### config.mk
export PLATFORM = ihp-sg13g2
export DESIGN_NAME = fetch_unit
export DESIGN_NICKNAME = d
export VERILOG_FILES = /design/src/rtl/fetch_unit.sv
export SDC_FILE = /design/constraint.sdc
export NUM_CORES = 1
export LEC_CHECK = 0
export BUFFER_PORTS_ARGS = -buffer_cell sg13g2_buf_2
export CORE_MARGIN = 20
export CORE_UTILIZATION = 45
export DETAILED_ROUTE_END_ITERATION = 8
export GPL_TIMING_DRIVEN = 0
export PLACE_DENSITY_LB_ADDON = 0.08
export SLEW_MARGIN = 20
export SYNTH_ARGS = -nofsm -noshare
export SYNTH_HDL_FRONTEND = slang
export SYNTH_SLANG_ARGS = --single-unit
### constraint.sdc
create_clock -name clk_i -period 3 [get_ports clk_i]
set_input_delay 0.3 -clock clk_i [delete_from_list [all_inputs] [get_ports clk_i]]
set_output_delay 0.3 -clock clk_i [all_outputs]
set_load 0.005 [all_outputs]
### src/rtl/fetch_unit.sv
// ---------------------------------------------------------------------------
// fetch_unit
//
// Instruction fetch stage feeding decode. Generates sequential word-aligned
// PCs, keeps at most one request outstanding to instruction memory, and
// buffers each returned word together with its PC and an access-fault flag
// in a small circular queue. Decode drains the queue over a valid/ready
// handshake. A redirect flushes the queue and restarts fetch at a new PC.
//
// Parameters
//   RESET_PC     PC loaded on reset (low two bits are ignored)
//   QUEUE_DEPTH  instruction queue entries (power of two, >= 2)
//
// Ports
//   clk_i             clock, all state on rising edge
//   rst_i             asynchronous reset, active-high
//   imem_req_o        memory request valid (held until ack)
//   imem_addr_o       request address, word aligned (held until ack)
//   imem_ack_i        response valid for the current request
//   imem_data_i       instruction word, valid with ack
//   imem_err_i        access fault, valid with ack
//   redirect_i        flush queue and restart fetch
//   redirect_pc_i     new fetch PC
//   id_valid_o        queue head valid
//   id_ready_i        decode accepts the head entry
//   id_instruction_o  head instruction word
//   id_pc_o           head PC
//   id_fault_o        head entry is an access-fault entry
// ---------------------------------------------------------------------------
module fetch_unit #(
  parameter logic [31:0] RESET_PC    = 32'h8000_0000,
  parameter int          QUEUE_DEPTH = 2
) (
  input  logic        clk_i,
  input  logic        rst_i,
  output logic        imem_req_o,
  output logic [31:0] imem_addr_o,
  input  logic        imem_ack_i,
  input  logic [31:0] imem_data_i,
  input  logic        imem_err_i,
  input  logic        redirect_i,
  input  logic [31:0] redirect_pc_i,
  output logic        id_valid_o,
  input  logic        id_ready_i,
  output logic [31:0] id_instruction_o,
  output logic [31:0] id_pc_o,
  output logic        id_fault_o
);

  localparam int               PTR_W      = $clog2(QUEUE_DEPTH);
  localparam int               CNT_W      = PTR_W + 1;
  localparam logic [CNT_W-1:0] DEPTH_C    = CNT_W'(QUEUE_DEPTH);
  localparam logic [31:0]      NOP_INSN   = 32'h0000_0013;
  localparam logic [31:0]      RESET_PC_A = RESET_PC & 32'hFFFF_FFFC;

  typedef enum logic [1:0] {
    S_FETCH,
    S_FULL,
    S_HALT,
    S_DISCARD
  } state_t;

  // Control state
  state_t            r_state;
  logic              r_req;
  logic [31:0]       r_addr;
  logic [31:0]       r_pc;
  logic [PTR_W-1:0]  r_rd_ptr;
  logic [PTR_W-1:0]  r_wr_ptr;
  logic [CNT_W-1:0]  r_count;

  // Queue storage (not reset; outputs are masked while the queue is empty)
  logic [31:0]       r_q_pc    [QUEUE_DEPTH];
  logic [31:0]       r_q_data  [QUEUE_DEPTH];
  logic              r_q_fault [QUEUE_DEPTH];

  // Combinational next-state
  state_t            w_state_nxt;
  logic [31:0]       w_pc_nxt;
  logic [CNT_W-1:0]  w_count_nxt;
  logic [31:0]       w_redirect_pc;
  logic              w_fire;
  logic              w_push;
  logic              w_pop;
  logic              w_valid;

  assign w_redirect_pc = redirect_pc_i & 32'hFFFF_FFFC;
  assign w_valid       = (r_count != '0);

  // A response only counts while our request is actually on the bus.
  assign w_fire = r_req & imem_ack_i;

  // Responses are written only in FETCH; in DISCARD (or when a redirect
  // arrives in the same cycle) the returned word belongs to a dead path.
  assign w_push = w_fire & (r_state == S_FETCH) & ~redirect_i;
  assign w_pop  = w_valid & id_ready_i;

  always_comb begin
    if (redirect_i) begin
      w_count_nxt = '0;
    end else begin
      w_count_nxt = r_count + CNT_W'(w_push) - CNT_W'(w_pop);
    end
  end

  always_comb begin
    w_state_nxt = r_state;
    w_pc_nxt    = r_pc;
    if (redirect_i) begin
      w_pc_nxt = w_redirect_pc;
      // An unacknowledged request must still complete before the new
      // address can be presented, so wait it out in DISCARD.
      if (r_req && !imem_ack_i) begin
        w_state_nxt = S_DISCARD;
      end else begin
        w_state_nxt = S_FETCH;
      end
    end else begin
      case (r_state)
        S_FETCH: begin
          if (w_fire) begin
            if (imem_err_i) begin
              w_state_nxt = S_HALT;
            end else begin
              w_pc_nxt = r_pc + 32'd4;
              // Request only when the entry it will fill is free.
              w_state_nxt = (w_count_nxt < DEPTH_C) ? S_FETCH : S_FULL;
            end
          end
        end
        S_FULL: begin
          if (w_pop) begin
            w_state_nxt = S_FETCH;
          end
        end
        S_HALT: begin
          w_state_nxt = S_HALT;
        end
        S_DISCARD: begin
          if (w_fire) begin
            w_state_nxt = S_FETCH;
          end
        end
        default: begin
          w_state_nxt = S_FETCH;
        end
      endcase
    end
  end

  // FSM, request register and queue pointers
  always_ff @(posedge clk_i or posedge rst_i) begin
    if (rst_i) begin
      r_state  <= S_FETCH;
      r_pc     <= RESET_PC_A;
      r_addr   <= RESET_PC_A;
      r_req    <= 1'b0;
      r_rd_ptr <= '0;
      r_wr_ptr <= '0;
      r_count  <= '0;
    end else begin
      r_state <= w_state_nxt;
      r_pc    <= w_pc_nxt;
      r_count <= w_count_nxt;
      r_req   <= (w_state_nxt == S_FETCH) || (w_state_nxt == S_DISCARD);
      // DISCARD keeps the old address on the bus until its ack arrives.
      if (w_state_nxt == S_FETCH) begin
        r_addr <= w_pc_nxt;
      end
      if (redirect_i) begin
        r_rd_ptr <= '0;
        r_wr_ptr <= '0;
      end else begin
        if (w_push) begin
          r_wr_ptr <= r_wr_ptr + PTR_W'(1);
        end
        if (w_pop) begin
          r_rd_ptr <= r_rd_ptr + PTR_W'(1);
        end
      end
    end
  end

  // Queue write port; faulting fetches carry a NOP so decode sees a
  // harmless word alongside the fault flag.
  always_ff @(posedge clk_i) begin
    if (w_push) begin
      r_q_pc[r_wr_ptr]    <= r_pc;
      r_q_data[r_wr_ptr]  <= imem_err_i ? NOP_INSN : imem_data_i;
      r_q_fault[r_wr_ptr] <= imem_err_i;
    end
  end

  assign imem_req_o       = r_req;
  assign imem_addr_o      = r_addr;
  assign id_valid_o       = w_valid;
  assign id_instruction_o = w_valid ? r_q_data[r_rd_ptr]  : 32'h0;
  assign id_pc_o          = w_valid ? r_q_pc[r_rd_ptr]    : 32'h0;
  assign id_fault_o       = w_valid ? r_q_fault[r_rd_ptr] : 1'b0;

  // The request rule guarantees a free slot for every accepted response.
  a_no_push_when_full : assert property (
    @(posedge clk_i) disable iff (rst_i) w_push |-> (r_count != DEPTH_C)
  );

endmodule

After elaboration in Yosys (flattened, before gate mapping)
Memory sizes are Yosys's and may differ from the RTL's.
Index checks and enable logic that the tools add are counted.
- register bits after elaboration: 71
- bits in latches: 0
- RAM bits: 130
- memory bits (read-only): 0
- input bits: 70
- output and inout bits: 99
- logic and storage cells: 56
- memories: 3
- memories (memory ; depth ; width ; read ports ; clocked after memory_dff ; write ports ; line ; source):
    r_q_data ; 2 ; 32 ; 1 ; 0 ; 1 ; 74 ; logic [31:0] r_q_data [QUEUE_DEPTH];
    r_q_pc ; 2 ; 32 ; 1 ; 0 ; 1 ; 73 ; logic [31:0] r_q_pc [QUEUE_DEPTH];
    r_q_fault ; 2 ; 1 ; 1 ; 0 ; 1 ; 75 ; logic r_q_fault [QUEUE_DEPTH];
- add/subtract/negate cells: 5
- multiply operators: 0
- divide/modulo/power cells: 0
- order comparisons: 1
- equal/unequal tests: 4
- shifts and indexed selects: 0
- mux-type cells: 23
- bitwise logic cells: 5
- reductions and logical operators: 8
- operator list (kind ; count):
    two-way mux 32 bit ; 7
    adder 32 x 3 -> 32 bit (second input constant) ; 1
    two-way mux 2 bit ; 7
    two-way mux 1 bit ; 8
    case mux 2 bit (4 select lines) ; 1
    == test 2 bit (second input constant) ; 3
    nonzero test 2 bit ; 3
    AND 1 bit ; 4
    zero test 2 bit ; 2
    adder 1 bit (second input constant) ; 2
    adder 2 x 1 -> 2 bit ; 1
    == test 2 x 1 -> 1 bit (second input constant) ; 1
    less-than comparator 2 bit (second input constant) ; 1
    subtractor 2 x 1 -> 2 bit ; 1
    logical AND 1 bit ; 1
    zero test 1 bit ; 1
    logical OR 1 bit ; 1
    inverter 1 bit ; 1

Depth between registers and ports, before layout
- depth in word-level cells: 14
- depth in mapped cells: 10
- depth with buffers taken out: 6

Least setup slack after synthesis
No wires, ideal clock.
- kind: in2reg
- start: in redirect_i
- end: reg r_addr[30] (netlist: imem_addr_o[30])
- setup time: 0.122 ns
- arrival time: 1.385 ns
- data required time: 2.878 ns
- path slack: 1.493 ns
- stages: 9
- path buffers: 4
- cells stage by stage: buf_1 > buf_1 > a21oi_1 > nor3_1 > nor3_1 > a22oi_1 > buf_1 > buf_1 > mux2_1
- longest elaborated chain between the ends: 12
- elaborated cells on any way between the ends: 13
- those cells by class: add/sub (2); order compare (1); mux (7); bitwise (2); reduce/logical (1)
- ends and longest elaborated chain (element ; line ; source):
    from (decl) ; 41 ; input logic redirect_i,
    inverter 1 bit ; 95 ; assign w_push = w_fire & (r_state == S_FETCH) & ~redirect_i;
    AND 1 bit ; 95 ;
    adder 2 x 1 -> 2 bit ; 102 ; w_count_nxt = r_count + CNT_W'(w_push) - CNT_W'(w_pop);
    subtractor 2 x 1 -> 2 bit ; 102 ;
    two-way mux 2 bit ; 99 ; if (redirect_i) begin
    less-than comparator 2 bit ; 127 ; w_state_nxt = (w_count_nxt < DEPTH_C) ? S_FETCH : S_FULL;
    two-way mux 1 bit ; 127 ;
    two-way mux 2 bit ; 122 ; if (imem_err_i) begin
    two-way mux 2 bit ; 121 ; if (w_fire) begin
    case mux 2 bit (4 select lines) ; 119 ; case (r_state)
    two-way mux 2 bit ; 109 ; if (redirect_i) begin
    zero test 2 bit ; 167 ; if (w_state_nxt == S_FETCH) begin
    to (signal assigned) ; 168 ; r_addr <= w_pc_nxt;
    to (decl) ; 66 ; logic [31:0] r_addr;
Several ways; a longest one is shown, not always the timed one.
A chain may end at the register's enable or synchronous reset.

Worst setup path after layout
- start: reg r_count[1]
- end: out id_pc_o[14]
- longest elaborated chain between the ends: 2
- ends and longest elaborated chain (element ; line ; source):
    from (decl) ; 70 ; logic [CNT_W-1:0] r_count;
    from (signal assigned) ; 164 ; r_count <= w_count_nxt;
    nonzero test 2 bit ; 88 ; assign w_valid = (r_count != '0);
    two-way mux 32 bit ; 198 ; assign id_pc_o = w_valid ? r_q_pc[r_rd_ptr] : 32'h0;
    to (decl) ; 46 ; output logic [31:0] id_pc_o,
Every way passes these cells.

==> results by group <==
Status
  • Status: complete, no violations

Timing
  • Worst Skew: ~0.0094 ns
  • Tcrit/Tclk final: 71.5%
  • Final setup violation count: 0
  • Peak Freq: about 470 MHz
  • RSZ-0062 raised after global routing: no
  • Slew Limit Fails: 0
  • Hold Fails Final Rpt: 0
  • Slew headroom: 78.0%
  • Worst-margin pin slew: 0.551 ns
  • Final min period: between 2 and 2.5 ns
  • Max-fanout violation count: 0
  • Post-route setup slack: ~0.86 ns
  • Fin Setup TNS: 0 ns

Worst setup path
  • FF-to-FF Start: imem_req_o$_DFF_PP0_
  • CP endpoint kind: primary output
  • Worst Setup Start Kind: flop
  • R2r endpoint: r_q_data[1][26]$_DFFE_PP_
  • CP Max Fanout: 8
  • FF-to-FF setup slack: a little under 0.9 ns
  • CP arrival: 1.84 ns
  • Critical Path RT: 2.70 ns
  • CP Class: flop to primary output
  • Reg2Reg Depth: 13

Die
  • Rows: 51
  • Area of the core: 37800 sq um
  • Die Span Y: approximately 240 microns
  • Well Taps: 0
  • Die W: roughly 240 microns
  • Die area: about 56000 sq um
  • Initial core utilization: between 40% and 50%
  • IO Pins: 169

Place
  • GPL Wtd Cong: 0.524
  • I/O Buffers: about 160
  • Post-Place Cells: between 1k and 1.5k
  • Post-DP HPWL: just over 30 mm
  • Setup WS pre-CTS: about 0.77 ns

Clock tree
  • Num CTS Buffers: 31
  • Clk buf depth: 3
  • Worst-path clk slew: approximately 0.030 ns
  • CTS tree: built
  • # hold bufs at CTS: 0
  • Post-CTS Resized: 0
  • Worst-Skew Late Latency: around 0.3 ns
  • # H-tree levels: 2
  • Clock sinks: ~200
  • Root buf cell: buf_8
  • Post-CTS setup buffers: 0

Flow run
  • Max Cap Violations: 0

Detailed routing
  • Via Count: ~7.6k
  • Initial DRC count: 330
  • Total wire length: about 39 mm
  • Via/cell ratio: 5.61
  • First drt pass iteration count: 4
  • ANT nets after route: 0
  • Residual DRC: 0
  • Routed length per instance: between 20 and 30 microns

Cells and area
  • Util after Layout: between 50% and 60%
  • Fill cells: about 2.1k
  • Fin nets: 1428
  • Diodes inserted: 0
  • Non-filler instance count after layout: ~1.4k
  • Share of layout cells above drive strength 1: between 10% and 20%
  • Area growth from synthesis to layout: 25.1%

Synth
  • Post-synthesis cell count: about 960
  • Synthesized cell area: approximately 17000 sq um
  • Leading area contributor after synthesis: dfrbpq_1
  • Yosys reg bits: between 200 and 250
  • Warnings from Yosys: 1
  • Ys flop type: dfrbpq_1
  • Largest cells by area after synthesis: dfrbpq_1, mux2_1, nand2_1
  • Count of cell types in the netlist: 29
  • Post-synthesis sequential area ratio: between 50% and 60%
  • Syn avg cell area: between 15 and 20 sq um
  • Commonest cells post-synth: nand2_1, dfrbpq_1, o21ai_1, mux2_1, a21oi_1
  • Post-synth top area share: between 50 and 60%
  • Most common cell in the netlist: nand2_1

Hold path
  • Hold endpoint: r_pc[8]$_DFF_PP0_
  • Hold path cells: 3
  • HP Class: input port to flop
  • HP Start: redirect_pc_i[8]

Power and ir drop
  • Total power: 9560 uW
  • Power Density: about 440 nW/um^2
  • Maximum VDD drop: about 4.9 mV
  • Pleak: between 1 and 1.5 uW

Global route
  • Gr ovfl total: 0
  • GRT Overall Usage: under 10%
  • First-pass GRT wire length: between 50 and 60 mm
  • Vias in the first global route: ~8.0k
  • Initial antenna violation count: 0
  • Largest net degree at the start of global routing: 9
-- registers in the layout (all words and copies together), names as in the netlist --
name,count
imem_addr_o,32
r_state,2
r_rd_ptr,1
r_q_data,64
r_wr_ptr,1
r_q_fault,2
r_q_pc,64
r_count,2
r_pc,32
imem_req_o,1
-- worst max-delay path: stages, from the launching register on --
cell and delay [ns]:
dfrbpq_1 0.16, buf_1 0.12, nor2_1 0.23, buf_1 0.17
buf_1 0.24, buf_1 0.18, buf_1 0.24, a21oi_1 0.10
buf_2 0.10
-- routing by layer --
metal,up-vias,global-route usage [%],wire length (microns)
Metal4,0,0,687
Metal5,-,0,0
Metal1,4056,-,-
Metal3,82,14.7,17400
Metal2,3490,22.4,21000
-- worst max-delay path by stage --
stage / from / to / slack (ns) / depth (start not counted)
finish: r_count[1]$_DFF_PP0_ / id_pc_o[14] / 0.86 / 8
global placement: rst_i / imem_addr_o[6]$_DFFE_PP0P_ / 0.56 / 2
CTS: r_count[1]$_DFF_PP0_ / id_pc_o[15] / 0.78 / 8
detailed placement: imem_ack_i / r_q_data[1][26]$_DFFE_PP_ / 0.77 / 13
floorplan: rst_i / imem_addr_o[0]$_DFFE_PP0P_ / 1.25 / 1
global route: r_count[1]$_DFF_PP0_ / id_pc_o[12] / 0.63 / 8
-- area by class of cell --
cell class | count | area (sq um) | area share (%)
Clock inverter | 1 | 5.44 | 0.0250
Tie cell | 130 | 943 | 4.34
Timing Repair Buffer | 234 | 2000 | 9.17
Clock buffer | 34 | 1430 | 6.59
Inverter | 7 | 38.1 | 0.175
Sequential cell | 201 | 9850 | 45.3
Multi-Input combinational cell | 667 | 6800 | 31.2
Buffer | 86 | 700 | 3.22
-- report_power, final --
group          switching, uW  total, uW  internal [uW]
Sequential               303       5250           4950
Combinational            988       2000           1010
Clock                    787       2310           1520
Total                   2080       9560           7480
-- metrics by stage --
step | instance area [sq um] | hold WS, ns
after floorplan | 18300 | 0.263
after global placement | 19800 | 0.271
after detailed placement | 20300 | 0.276
after CTS | 21800 | 0.160
after global routing | 21800 | 0.160
final | 21800 | 0.182
-- cells by family after synthesis --
logic type                after synthesis  synth area share (%)
AOI/OAI and AO/OA                     179                  9.39
DFF                                   201                  56.6
other                                   1                0.0417
and+or+nand+nor                       361                  17.1
xor gates and xnor gates               30                  2.50
buffers and inverters                  93                  4.25
muxes                                  97                  10.1
-- placed cells by master (no fill, tap or decap), types with 2 or more instances in the layout --
master	count
inv_1	8
o21ai_1	101
nand3_1	17
or2_1	3
buf_1	142
nand2_1	202
nor3_1	7
nor2_1	19
nand4_1	16
and2_1	6
nor2b_1	9
xor2_1	20
xnor2_1	10
nor4_2	2
nand2b_1	70
a21oi_1	74
dfrbpq_1	201
a22oi_1	3
buf_16	30
tiehi	130
nand3b_1	3
buf_8	6
and4_1	3
mux2_1	97
nor4_1	2
buf_2	176
Note: power is estimated with default switching activity, not from simulation.
